--- src/rtl/lcd_spi_writer.sv ---
// SPI/reset physical layer for an ST7735-class panel: runs the panel hardware-reset
// timing or shifts one 9-bit D/C+payload word out in SPI mode 0, MSB first.
module lcd_spi_writer #(
    parameter int CLK_DIV      = 4,
    parameter int RST_LOW_CYC  = 50_000,
    parameter int RST_WAIT_CYC = 6_000_000
) (
    input  logic       clk,
    input  logic       rst,
    input  logic [1:0] en_i,
    input  logic [8:0] data_i,
    output logic [1:0] done_o,
    output logic       busy_o,
    output logic       lcd_rst_n,
    output logic       lcd_cs_n,
    output logic       lcd_dc,
    output logic       lcd_scl,
    output logic       lcd_sda
);

    localparam int DIV_W  = $clog2(CLK_DIV + 1);
    localparam int RMAX   = (RST_LOW_CYC > RST_WAIT_CYC) ? RST_LOW_CYC : RST_WAIT_CYC;
    localparam int RCNT_W = $clog2(RMAX + 1);

    localparam logic [DIV_W-1:0]  DIV_LAST  = DIV_W'(CLK_DIV - 1);
    localparam logic [RCNT_W-1:0] RLOW_LAST = RCNT_W'(RST_LOW_CYC - 1);
    localparam logic [RCNT_W-1:0] RWAI_LAST = RCNT_W'(RST_WAIT_CYC - 1);

    typedef enum logic [2:0] {
        IDLE, RST_LOW, RST_WAIT, SHIFT_LO, SHIFT_HI, FINISH
    } state_t;

    state_t              r_state;
    state_t              w_next;
    logic [DIV_W-1:0]    r_div;
    logic [RCNT_W-1:0]   r_rcnt;
    logic [2:0]          r_bit;
    logic [7:0]          r_shift;

    logic                w_div_end;
    logic                w_rlow_end;
    logic                w_rwait_end;
    logic                w_accept_wr;
    logic                w_next_bit;
    logic [1:0]          w_done_nxt;
    logic                w_busy_nxt;
    logic                w_rst_n_nxt;
    logic                w_cs_n_nxt;
    logic                w_scl_nxt;
    logic                w_dc_nxt;
    logic                w_sda_nxt;

    assign w_div_end   = (r_div == DIV_LAST);
    assign w_rlow_end  = (r_rcnt == RLOW_LAST);
    assign w_rwait_end = (r_rcnt == RWAI_LAST);
    assign w_accept_wr = (r_state == IDLE) && (w_next == SHIFT_LO);
    assign w_next_bit  = (r_state == SHIFT_HI) && (w_next == SHIFT_LO);

    always_ff @(posedge clk or posedge rst) begin
        if (rst) r_state <= IDLE;
        else     r_state <= w_next;
    end

    // Requests are only looked at in IDLE; the reset request has priority.
    always_comb begin
        w_next = r_state;
        case (r_state)
            IDLE: begin
                if (en_i[0])      w_next = RST_LOW;
                else if (en_i[1]) w_next = SHIFT_LO;
            end
            RST_LOW:  if (w_rlow_end)  w_next = RST_WAIT;
            RST_WAIT: if (w_rwait_end) w_next = IDLE;
            SHIFT_LO: if (w_div_end)   w_next = SHIFT_HI;
            SHIFT_HI: if (w_div_end)   w_next = (r_bit == 3'd7) ? FINISH : SHIFT_LO;
            FINISH:   w_next = IDLE;
            default:  w_next = IDLE;
        endcase
    end

    // Next values of the registered pins, derived from the upcoming state.
    always_comb begin
        w_done_nxt    = 2'b00;
        w_done_nxt[0] = (r_state == RST_WAIT) && w_rwait_end;
        w_done_nxt[1] = (w_next == FINISH);
        w_busy_nxt    = (w_next != IDLE) || (|w_done_nxt);
        w_rst_n_nxt   = (w_next != RST_LOW);
        w_cs_n_nxt    = !((w_next == SHIFT_LO) || (w_next == SHIFT_HI));
        w_scl_nxt     = (w_next == SHIFT_HI);
        w_dc_nxt      = lcd_dc;
        w_sda_nxt     = lcd_sda;
        if (w_accept_wr) begin
            w_dc_nxt  = data_i[8];
            w_sda_nxt = data_i[7];
        end else if (w_next_bit) begin
            w_sda_nxt = r_shift[6];
        end
    end

    always_ff @(posedge clk or posedge rst) begin
        if (rst) begin
            done_o    <= 2'b00;
            busy_o    <= 1'b0;
            lcd_rst_n <= 1'b1;
            lcd_cs_n  <= 1'b1;
            lcd_dc    <= 1'b1;
            lcd_scl   <= 1'b0;
            lcd_sda   <= 1'b0;
            r_div     <= '0;
            r_rcnt    <= '0;
            r_bit     <= '0;
        end else begin
            done_o    <= w_done_nxt;
            busy_o    <= w_busy_nxt;
            lcd_rst_n <= w_rst_n_nxt;
            lcd_cs_n  <= w_cs_n_nxt;
            lcd_dc    <= w_dc_nxt;
            lcd_scl   <= w_scl_nxt;
            lcd_sda   <= w_sda_nxt;

            if (((r_state == SHIFT_LO) || (r_state == SHIFT_HI)) && !w_div_end)
                r_div <= r_div + 1'b1;
            else
                r_div <= '0;

            if (((r_state == RST_LOW) && !w_rlow_end) ||
                ((r_state == RST_WAIT) && !w_rwait_end))
                r_rcnt <= r_rcnt + 1'b1;
            else
                r_rcnt <= '0;

            if (w_accept_wr)     r_bit <= '0;
            else if (w_next_bit) r_bit <= r_bit + 1'b1;
        end
    end

    // Payload shift register; its contents only matter while a transfer runs.
    always_ff @(posedge clk) begin
        if (w_accept_wr)     r_shift <= data_i[7:0];
        else if (w_next_bit) r_shift <= {r_shift[6:0], 1'b0};
    end

endmodule

--- config.mk ---
export PLATFORM = asap7
export DESIGN_NAME = lcd_spi_writer
export DESIGN_NICKNAME = d
export VERILOG_FILES = /design/src/rtl/lcd_spi_writer.sv
export SDC_FILE = /design/constraint.sdc
export NUM_CORES = 1
export LEC_CHECK = 0
export ABC_AREA = 0
export BUFFER_PORTS_ARGS = -buffer_cell BUFx2_ASAP7_75t_R
export CAP_MARGIN = 20
export CORE_MARGIN = 1
export CORE_UTILIZATION = 45
export CORNER = TC
export CTS_CLUSTER_DIAMETER = 15
export DETAILED_ROUTE_END_ITERATION = 10
export PLACE_DENSITY = 0.67
export SLEW_MARGIN = 0
export SYNTH_ARGS = -nofsm -noshare
export SYNTH_HDL_FRONTEND = slang
export SYNTH_SLANG_ARGS = --single-unit
--- constraint.sdc ---
# times in ps, capacitances in fF
create_clock -name clk -period 260 [get_ports clk]
set_input_delay 13 -clock clk [delete_from_list [all_inputs] [get_ports clk]]
set_output_delay 13 -clock clk [all_outputs]
set_load 2 [all_outputs]
; After elaboration in Yosys (flattened, before gate mapping)
; Index checks and enable logic that the tools add are counted.
[totals]
regBits = 47
in_bits = 13
out_inout_bits = 8
wordCells = 61
[op_classes]
n_addsub = 3
eq_ne = 12
muxes = 16
n_reduce_logical = 18
[ops]
columns = cell, n
row1 = two-way mux 3 bit, 10
row2 = "adder 23 x 1 -> 23 bit, second input constant", 1
row3 = "equality test 23 x 16 -> 1 bit, second input constant", 1
row4 = "equality test 23 bit, second input constant", 1
row5 = two-way mux 23 bit, 1
row6 = case mux 3 bit (5 select lines), 1
row7 = two-way mux 7 bit, 2
row8 = "equality test 3 x 2 -> 1 bit, second input constant", 4
row9 = "equality test 3 bit, second input constant", 4
row10 = "adder 3 x 1 -> 3 bit, second input constant", 2
row11 = logical AND 1 bit, 6
row12 = logical NOT 1 bit, 4
row13 = logical OR 1 bit, 4
row14 = "equality test 3 x 1 -> 1 bit, second input constant", 1
row15 = logical NOT 3 bit, 1
row16 = "inequality test 3 x 1 -> 1 bit, second input constant", 1
row17 = nonzero test 3 bit, 1
row18 = two-way mux 1 bit, 2
row19 = nonzero test 2 bit, 1
row20 = OR reduction 2 bit, 1

; Depth between registers and ports, before layout
; Gate-level depths: netlist of the first run.
[depth]
word_depth = 8
ltp_mapped = 7
ltp_nobuf = 5

; Worst setup path before layout of the first run
; No wires, ideal clock.
[synth_path]
path_type = reg2reg
from = reg r_rcnt[0]
to = reg r_rcnt[22]
setup_ps = 19.9
t_arrival_ps = 282.6
required_time_ps = 240.1
slack_ps = -42.5
path_stages_with_launch = 6
path_buffers = 0
synth_period_minus_slack_ps = 302.5
cell_sequence = DFFASRHQNx1 -> OR5x1 -> OR4x1 -> OR3x1 -> XNOR2x2 -> AND3x2
[synth_between]
elab_chain_len = 5
elab_cells_between_ends = 9
classes_between = add/sub (1) / eq/ne (2) / mux (1) / reduce/logical (5)
[synth_rtl]
columns = item, line
row1 = from (decl), 36  ; logic [RCNT_W-1:0] r_rcnt;
row2 = from (signal assigned), 128  ; r_rcnt <= r_rcnt + 1'b1;
row3 = "parallel branches: the longest is 4 deep, another holds adder 23 x 1 -> 23 bit", n/a
row4 = two-way mux 23 bit (*), 126  ; if (((r_state == RST_LOW) && !w_rlow_end) ||
; Every way passes the cells marked *.
; A chain may end at the register's enable or synchronous reset.

; Worst setup path in the final report of the first run
[layout_path]
from = reg r_rcnt[1]
to = reg r_rcnt[22]
; The elaborated chain is that of the path after synthesis.

==> key figures, run 1 <==
Synth
  • Syn_area_per_cell: 0.146 um2
  • Count of different cell masters after synthesis: 33
  • Syn Std Cell Area: around 37 um2
  • Synth Warn #: 1
  • Register area share after synthesis: 47.0%
  • Post-Synthesis Cells: 251
  • Flops & latches, synth: 47

Critical path
  • CP Launch Type: register
  • Worst r2r path cells: 5
  • Worst setup EP type: register
  • Setup CP Type: reg -> reg
  • Critical Path RT: 303 ps
  • Register-to-register setup slack: -39 ps
  • Crit Reg-Reg Startpoint: r_rcnt[1]
  • Crit Reg-Reg Endpoint: r_rcnt[22]
  • Max incr delay on CP: approximately 73 ps
  • CP arrival: ~340 ps
  • Critical path's slowest cell: DFFASRHQNx1
  • Crit-path cells: OR5x1 > OR4x1 > OR3x1 > XNOR2x2 > AND3x2
  • CP Max Fanout: 5

Power
  • Tot Pwr: 0.000302 W
  • LEAKAGE: approximately 50 nW
  • Pwr per Cell Area: 6030 nW/um2
  • Max IR drop VDD: 4800 uV

Clocking
  • # clock sinks: 47
  • H-tree Lvls: 2
  • TritonCTS Buffers: 5
  • CTS tree: done
  • Worst skew pair latency: ~59 ps
  • Maximum clock path buffer count: 2
  • Clk pin slew, worst setup/hold paths: roughly 50 ps
  • Clk root buf: BUFx2

Layout
  • Diode count: 0
  • Final Instance Area: 50.0 um2
  • Syn-to-layout area delta: 36.7%
  • Non-filler cells, final: 460
  • Final Net Count: 406
  • Share of layout cells above drive strength 1: between 40% and 50%

Placement
  • DP Worst Slack: -41.2 ps
  • Cells after DPL: 419
  • Post-DP HPWL: between 500 and 600 um
  • IO Port Bufs: 20
  • Placed cell area: 45.6 um2
  • Placer Congestion: 0.561

Timing
  • RSZ-0062 raised after global routing: yes
  • Tightest Pin Transition: between 100 and 150 ps
  • Fin. Hold Viols: 0
  • Final min period: 299 ps
  • Clock skew: 6.46 ps
  • Worst Slack Setup Final: -39.2 ps
  • Final setup viols: 29
  • Max-slew violations: 0
  • FMAX: roughly 3300 MHz
  • Worst slew margin: 60.5%
  • Final Cycle Share: 115%

Floorplan
  • DIE HEIGHT: 11.0 um
  • Die X: 11.0 um
  • DIE AREA: 121 um2
  • Starting Density: around 46%
  • I/O Pins: 21
  • Core area: 79.9 um2
  • Cell Rows: 33

Route
  • Via count: 2833
  • Detailed-route DRC error count: 0
  • Routed Antenna Nets: 0
  • Final wirelength: 682 um
  • First-pass DRT Iterations: 2
  • Vias per cell: 6.16
  • Initial drt markers: around 120
  • Wire per inst: approximately 1.5 um

Run
  • Max-Cap Viols: 0

Global routing
  • Number of global-route vias before repair: 2688
  • Largest net degree at the start of global routing: 30
  • Total gr overflow: 0
  • Total global-route track usage: 7.11%
  • First-pass GRT wire length: 1160 um

Min path
  • Hold path cells: 4
  • Hold Path Sink: r_shift[0]
  • HP Start: data_i[0]
  • Worst min path class: in -> reg

Run status
  • Violations in the final reports: negative setup slack
  • Status: finished with violations
what timing repair did:
item,4_1_cts,5_1_grt
setup buffers,9,7
cloned,2,0
gates resized for setup,7,3
pin swaps,20,23
hold endpoints to repair,20,1
hold buffers,14,1
setup endpoints to repair,38,35
cell usage in the layout (no fill, tap or decap), types with 8 or more instances in the layout:
| cell | Yosys | layout |
|---|---|---|
| AND4x2 | 13 | 15 |
| AOI21x1 | 8 | 8 |
| BUFx2 | 5 | 41 |
| BUFx3 | 2 | 63 |
| DFFASRHQNx1 | 40 | 40 |
| INVx1 | 31 | 30 |
| NAND2x1 | 26 | 25 |
| OA211x2 | 11 | 11 |
| OR3x1 | 19 | 18 |
| OR4x1 | 14 | 14 |
| TIEHIx1 | 1 | 40 |
cells by family after synthesis:
group | share of synthesized area [%]
AO/OA/AOI/OAI | 14.1
XOR/XNOR | 3.07
buffers and inverters | 5.98
flip-flops | 47.0
other | 0.120
AND/OR/NAND/NOR | 29.7
worst max-delay path by stage:
| stage | from | end | slack [ps] | depth (start not counted) |
|---|---|---|---|---|
| final | r_rcnt[1] | r_rcnt[22] | -39 | 5 |
| after global routing | r_rcnt[1] | r_rcnt[22] | -46 | 5 |
| after CTS | r_rcnt[3] | r_rcnt[22] | -40 | 5 |
| after detailed placement | r_rcnt[2] | r_rcnt[22] | -41 | 5 |
| after global placement | r_rcnt[2] | r_rcnt[14] | -38 | 5 |
| after floorplan | r_rcnt[0] | r_rcnt[22] | -42 | 5 |
final cells by class:
type,instances,area [um2]
clock buffers,6,0.802
clock inverters,2,0.642
fillers,442,29.8
inverters,31,1.37
multi-input cells,163,17.3
flip-flops and latches,47,17.2
well taps,66,1.92
tie cells,40,1.75
repair buffers,105,9.01
report_power, final:
part           switching [W]   total, W  internal, W
registers        0.000000127   0.000143     0.000143
logic              0.0000106  0.0000170   0.00000634
clock network      0.0000783   0.000142    0.0000639
total              0.0000890   0.000302     0.000213
through the flow:
stage / hold slack, ps / utilization, % / TNS [ps]
after global placement: 40.4 / 57.1 / -732
after global routing: 0.243 / 62.7 / -1063
after detailed placement: 40.8 / 57.1 / -792
final: 2.92 / 62.7 / -877
after floorplan: 23.4 / - / -675
after CTS: 1.53 / 61.7 / -781
flip-flops by register name (all words and copies together), names as in the netlist:
signal and flops:
r_state 3, r_div 3, lcd_scl 1, done_o 2, lcd_rst_n 1, lcd_sda 1
lcd_cs_n 1, r_shift 7, lcd_dc 1, r_rcnt 23, r_bit 3, busy_o 1
metal layers:
| metal | vias up | wire length, um | GRT usage, % |
|---|---|---|---|
| M6 | 0 | 0 | 0 |
| M1 | 1131 | - | - |
| M2 | 1562 | 283 | 17.4 |
| M5 | 0 | 17 | 1.88 |
| M3 | 121 | 332 | 13.9 |
| M7 | - | 0 | 0 |
| M4 | 19 | 49 | 1.61 |
critical path: cells and delay by family (launching register included):
kind	cells	cell delay (ps)
XOR/XNOR	1	30
flip-flops	1	73
AND/OR/NAND/NOR	4	178
cell usage after synthesis (all sizes together):
library cell | n | area (um2)
OR5 | 5 | 0.583
OR2 | 6 | 0.525
AO32 | 1 | 0.117
NOR3 | 1 | 0.160
AO211 | 1 | 0.233
OA211 | 11 | 1.28
OA31 | 1 | 0.219
XNOR2 | 4 | 0.642
INV | 31 | 1.36
BUF | 9 | 0.831
NOR2 | 4 | 0.350
AO221 | 1 | 0.146
OAI21 | 6 | 0.700
DFFASRHQN | 40 | 15.2
TIEHI | 1 | 0.0437
OR4 | 14 | 1.43
NAND2 | 26 | 2.27
AOI211 | 1 | 0.175
DFFHQN | 7 | 2.04
OAI22 | 2 | 0.292
OA21 | 6 | 0.612
XOR2 | 3 | 0.481
AND4 | 19 | 2.13
OR3 | 19 | 1.66
AOI21 | 8 | 0.933
AND3 | 12 | 1.15
AND2 | 7 | 0.612
AO21 | 5 | 0.452
Note: power is estimated with default switching activity, not from simulation.
==> run 2, diff against run 1 <==
CORE_MARGIN = unset   (was 1)
CORE_UTILIZATION = 54   (was 45)
PLACE_DENSITY = 0.77   (was 0.67)
==> run 2 against run 1 <==
Against the previous run: the flow still finishes with violations (negative setup slack); die area decreased by 14%; first-iteration DRC count decreased by 23%; flip-flop and latch count unchanged; clock power decreased by 27%; maximum frequency decreased by 0.95%; global-route usage increased by 1.5 points; sequential power about the same; sequential share of layout area increased by 0.89 points; via count increased by 0.35%; critical endpoint unchanged; clock skew increased by 0.26 ps.
==> key figures, run 2 (synthesis results as in run 1) <==
Run status
  • Status: finished with violations
  • Violations in the final reports: negative setup slack

Placement
  • DP Worst Slack: -40.8 ps
  • IO Port Bufs: 20
  • Placer Congestion: approximately 0.55
  • Post-DP HPWL: 511 um
  • Cells after DPL: between 400 and 500

Layout
  • Register with the most flip-flops: r_rcnt
  • Diode count: 0
  • Non-filler cells, final: ~450
  • Commonest non-fill, non-tap cell in the layout: BUFx3
  • Final Net Count: 403
  • Layout fillers: 336
  • Biggest regs: r_rcnt x23, r_shift x7
  • Max reg flops: 23
  • Storage element area: about 17 um2
  • Multi-input gate area: 17.3 um2
  • Most frequent cells in the layout: BUFx3, DFFASRHQNx1, TIEHIx1, BUFx2, INVx1
  • Share of layout cells above drive strength 1: between 40 and 50%
  • Syn-to-layout area delta: 33.3%

Critical path
  • Critical Path RT: 303 ps
  • Top cell family by delay on the critical path: simple AND/OR/NAND/NOR gates
  • CP Launch Type: register
  • Worst path bufs/invs: 0
  • Worst setup EP type: register
  • Crit Reg-Reg Endpoint: r_rcnt[22]
  • CP Max Fanout: 5
  • Max incr delay on CP: 74 ps
  • Setup CP Type: reg -> reg
  • Worst r2r path cells: 5
  • Crit-path cells: OR5x1 > OR4x1 > OR3x1 > XNOR2x2 > AND3x2
  • Crit Reg-Reg Startpoint: r_rcnt[2]
  • CP arrival: roughly 350 ps
  • Critical path's slowest cell: DFFASRHQNx1
  • Register-to-register setup slack: -42 ps

Clocking
  • TritonCTS Buffers: 5
  • Maximum clock path buffer count: 2
  • Clk pin slew, worst setup/hold paths: 48 ps
  • # clock sinks: 47
  • Clk root buf: BUFx2
  • H-tree Lvls: 2
  • CTS tree: done
  • Worst skew pair latency: 59 ps

Power
  • Pwr per Cell Area: 5410 nW/um2
  • Max IR drop VDD: 2580 uV
  • LEAKAGE: 48.6 nW
  • Tot Pwr: roughly 0.00026 W

Timing
  • RSZ-0062 raised after global routing: yes
  • Max-slew violations: 0
  • Worst Hold Slack: 4.28 ps
  • Final min period: 302 ps
  • Tightest Pin Transition: 119 ps
  • Final setup viols: 29
  • Setup TNS Final: -969 ps
  • Fin. Hold Viols: 0
  • Worst slew margin: 62.7%
  • Worst Slack Setup Final: -42.0 ps
  • Final Cycle Share: 116%
  • Clock skew: between 6 and 7 ps
  • FMAX: about 3300 MHz

Route
  • Vias per cell: approximately 6.3
  • First-pass DRT Iterations: 4
  • Initial drt markers: 89
  • Via count: 2843
  • Final wirelength: 683 um
  • Routed Antenna Nets: 0
  • Wire per inst: 1.51 um
  • Detailed-route DRC error count: 0

Floorplan
  • Die X: 10.2 um
  • DIE HEIGHT: 10.2 um
  • Starting Density: 55.4%
  • I/O Pins: 21
  • Core area: 66.0 um2
  • Cell Rows: 30
  • DIE AREA: 105 um2

Global routing
  • Number of global-route vias before repair: 2637
  • Total global-route track usage: 8.56%
  • First-pass GRT wire length: 1150 um
  • Total gr overflow: 0
  • Largest net degree at the start of global routing: 19

Min path
  • Worst min path class: in -> reg
  • Hold Path Sink: r_shift[0]
  • HP Start: data_i[0]
  • Hold path cells: 4

Run
  • Max-Cap Viols: 0
[run 2: metal layers]
metal | global-route usage [%] | routed length (um)
M7 | 0 | 0
M2 | 20.4 | 257
M4 | 2.20 | 67
M6 | 0 | 0
M3 | 16.8 | 338
M5 | 2.38 | 20
[run 2: area by class of cell]
class | instances | area share, %
Multi-Input combinational cell | 163 | 35.4
Tie cell | 40 | 3.59
Clock buffer | 5 | 0.747
Clock inverter | 3 | 0.598
Timing Repair Buffer | 102 | 18.0
Tap cell | 60 | 3.59
Sequential cell | 47 | 35.3
Inverter | 31 | 2.84
[run 2: power by group]
group	switching [W]	internal (W)	total, W
combinational	0.0000107	0.00000658	0.0000173
clock	0.0000770	0.0000269	0.000104
sequential	0.000000127	0.000143	0.000143
total	0.0000878	0.000176	0.000264
[run 2: worst max-delay path by stage]
stage / to / depth (start not counted) / from
CTS: r_rcnt[14] / 5 / r_rcnt[0]
global placement: r_rcnt[22] / 5 / r_rcnt[3]
detailed placement: r_rcnt[22] / 5 / r_rcnt[3]
finish: r_rcnt[22] / 5 / r_rcnt[2]
floorplan: r_rcnt[22] / 5 / r_rcnt[0]
global route: r_rcnt[19] / 6 / r_rcnt[1]
[run 2: what timing repair did]
item                                   CTS  global route
pin swaps                               18            19
setup endpoints to repair               37            39
resized for setup                        4             5
hold buffers                            14             1
endpoints found under the hold margin   19             1
setup buffers                            6             4
[run 2: per-stage QoR]
step	utilization [%]	cell area, um2
2_1_floorplan	-	38.6
4_1_cts	73.0	48.2
5_1_grt	73.8	48.8
3_3_place_gp	69.4	45.9
3_5_place_dp	69.4	45.9
6_report	73.8	48.8
[run 2: worst reg2reg max path, delay by kind of cell (launching register included)]
kind	cells	stage delay (ps)
simple gates	4	184
flops	1	74
xor+xnor	1	30
==> run 3, diff against run 2 <==
ABC_AREA = 1   (was 0)
CORE_UTILIZATION = 55   (was 54)
PLACE_DENSITY = 0.78   (was 0.77)
==> run 3 against run 2 <==
Against the previous run: the flow still finishes with violations (negative setup slack); setup slack improved by 24 ps; register-to-register slack improved by 24 ps; hold slack better by 1.2 ps; non-clock buffer count is 20 higher; first-iteration DRC count down 28%; sequential power up 84%; via count rose by 4.7%; core utilization is 5.8 points higher; combinational power increased to 25 times the previous value; synthesized cell count rose by 19%; design area is 17% higher; sequential share of layout area shrank 5.2 points; critical path type unchanged; critical endpoint is now r_rcnt[2].
==> key figures, run 3 <==
Timing
  • Worst Hold Slack: 5.48 ps
  • Final min period: 278 ps
  • Setup TNS Final: -341 ps
  • Fin. Hold Viols: 0
  • Final setup viols: 29
  • Tightest Pin Transition: 119 ps
  • Worst Slack Setup Final: -18.0 ps
  • Clock skew: 7.07 ps
  • Worst slew margin: a little over three fifths
  • Final Cycle Share: 107%
  • FMAX: about 3600 MHz
  • Max-slew violations: 0
  • RSZ-0062 raised after global routing: yes

Layout
  • Share of layout cells above drive strength 1: 42.2%
  • Commonest non-fill, non-tap cell in the layout: BUFx3
  • Fin util: 79.6%
  • Biggest regs: r_rcnt x23, r_shift x7
  • Most frequent cells in the layout: BUFx3, BUFx2, DFFASRHQNx1, TIEHIx1, NOR2x1
  • Final Instance Area: about 57 um2
  • Diode count: 0
  • Register with the most flip-flops: r_rcnt
  • Final Net Count: 476
  • Syn-to-layout area delta: 39.0%
  • Max reg flops: 23

Route
  • Max layer used: M5
  • Wire per inst: 1.43 um
  • Final wirelength: about 750 um
  • M3 wire len: around 420 um
  • First-pass DRT Iterations: 3
  • Detailed-route DRC error count: 0
  • M4 wire len: 52 um
  • Vias per cell: around 5.7
  • DRT M2 WL: 261 um
  • Routed Antenna Nets: 0
  • Initial drt markers: 64
  • Via count: 2976

Synth
  • Most used DFF post-synth: DFFASRHQNx1
  • Top-count cell post-synth: NOR2x1
  • Syn_area_per_cell: about 0.14 um2
  • Post-synth top area cell: DFFASRHQNx1
  • Flops & latches, synth: 47
  • Asr flop ratio synth: 85.1%
  • Syn Std Cell Area: 41.2 um2
  • Synth Warn #: 1
  • Count of different cell masters after synthesis: 34
  • Post-synth top area share: 36.8%
  • Post-Synthesis Cells: 298
  • Top post-synthesis cells by area: DFFASRHQNx1, NOR2x1, NAND2x1
  • Register area share after synthesis: 41.8%
  • Synth top cells by count: NOR2x1, DFFASRHQNx1, INVx1

Clocking
  • CTS tree: done
  • TritonCTS Buffers: 5
  • H-tree Lvls: 2
  • Maximum clock path buffer count: 2
  • Worst skew pair latency: 59 ps
  • Clk root buf: BUFx2
  • Clk pin slew, worst setup/hold paths: 47 ps
  • # clock sinks: 47

Run
  • Max-Cap Viols: 0

Power
  • Tot Pwr: 0.000805 W
  • Max IR drop VDD: 5230 uV
  • P_sw: 0.000336 W
  • Comb pwr share: 53.2%
  • Part of the power in registers: 32.6%
  • LEAKAGE: between 50 and 60 nW
  • Internal power: 0.000469 W
  • Pwr per Cell Area: 14100 nW/um2
  • Sw Share: 41.8%
  • Clock network power share: 14.1%

Global routing
  • Largest net degree at the start of global routing: 30
  • Total gr overflow: 0
  • Total global-route track usage: 8.66%
  • First-pass GRT wire length: 1260 um
  • Number of global-route vias before repair: 2952

Placement
  • Placed cell area: 52.6 um2
  • Post-DP HPWL: 562 um
  • IO Port Bufs: 20
  • Placer Congestion: roughly 0.53

Floorplan
  • Cell Rows: 31
  • DIE AREA: 113 um2
  • Starting Density: 57.3%
  • Die X: 10.7 um
  • DIE HEIGHT: 10.7 um
  • I/O Pins: 21
  • Core area: just over 70 um2

Critical path
  • CP Max Fanout: 6
  • Top cell family by delay on the critical path: simple AND/OR/NAND/NOR gates
  • CP arrival: around 320 ps
  • Crit Reg-Reg Startpoint: r_rcnt[3]
  • Critical path's slowest cell: DFFASRHQNx1
  • Setup CP Type: reg -> reg
  • CP Launch Type: register
  • Worst setup EP type: register
  • Max incr delay on CP: 72 ps
  • Crit-path cells: NOR2x1 > BUFx3 > AND3x2 > AND2x4 > AOI21x1 > INVx2 > NAND2x2 > BUFx6f > AND3x1
  • CP startpoint: r_rcnt[3]
  • Worst path bufs/invs: 3
  • Critical Path RT: 301 ps

Run status
  • Status: finished with violations
  • Violations in the final reports: negative setup slack

Min path
  • Worst min path class: in -> async
run 3: changes by cell type after synthesis, moves of 9 or more:
cell     previous run  this run
OR3x1              19         2
AND4x2             13         0
NOR2x1              4        42
OR4x1              14         1
AND3x1              5        20
OA211x2            11         0
AO21x1              4        21
AND2x2              7        16
run 3: repair_timing:
item | in CTS | in global routing
hold buffers | 20 | 1
setup buffers | 4 | 11
resized for setup | 15 | 1
pin swaps | 25 | 21
setup endpoints to repair | 29 | 34
endpoints found under the hold margin | 20 | 1
gates cloned | 1 | 0
run 3: kinds of logic after synthesis:
logic type / count (synthesis) / synth area share (%)
buf+inv: 50 / 6.20
simple gates: 148 / 37.6
xor+xnor: 8 / 3.12
flops: 47 / 41.8
other cells: 1 / 0.106
compound gates: 44 / 11.2
run 3: cell type report:
cell class / instances / area [um2]
multi-input cells: 200 / 22.8
flip-flops and latches: 47 / 17.2
fillers: 359 / 14.7
repair buffers: 122 / 10.6
inverters: 47 / 2.32
well taps: 62 / 1.81
tie cells: 40 / 1.75
clock buffers: 6 / 0.569
clock inverters: 2 / 0.175
run 3: per-layer routing:
| layer | GRT usage [%] | vias to the layer above |
|---|---|---|
| M1 | - | 1222 |
| M2 | 17.9 | 1613 |
| M3 | 20.0 | 123 |
| M4 | 1.69 | 18 |
| M5 | 2.06 | 0 |
| M6 | 0 | 0 |
| M7 | 0 | - |
run 3: path summary, 6_finish.rpt:
| check | cells after the start | end | slack, ps |
|---|---|---|---|
| max in group asynchronous | 5 | r_rcnt[20] | 165 |
| worst max register to register | 9 | r_rcnt[2] | -18 |
| worst min register to register | 1 | r_shift[0] | 50 |
| worst min-delay path | 4 | lcd_sda | 5 |
| worst max-delay path | 9 | r_rcnt[2] | -18 |
| min in group clk | 4 | r_bit[1] | 9 |
run 3: worst reg2reg max path, delay by kind of cell, from the launching register on:
kind	cells	stage delay, ps
DFF	1	72
and+or+nand+nor	5	109
buffers and inverters	3	61
AOI/OAI and AO/OA	1	16
run 3: metrics by stage:
step,setup slack [ps],instances
final,-18.0,526
after global routing,-26.8,526
after detailed placement,-11.8,481
after floorplan,-28.7,337
after global placement,-8.33,481
after CTS,-17.3,514
run 3: power groups by stage:
stage,Combinational [W],Clock [W],Sequential [W]
CTS,0.000418,0.000115,0.000263
detailed placement,0.000392,0,0.000269
global route,0.000448,0.000121,0.000266
floorplan,0.000275,0,0.000271
finish,0.000429,0.000114,0.000263
global placement,0.000387,0,0.000268
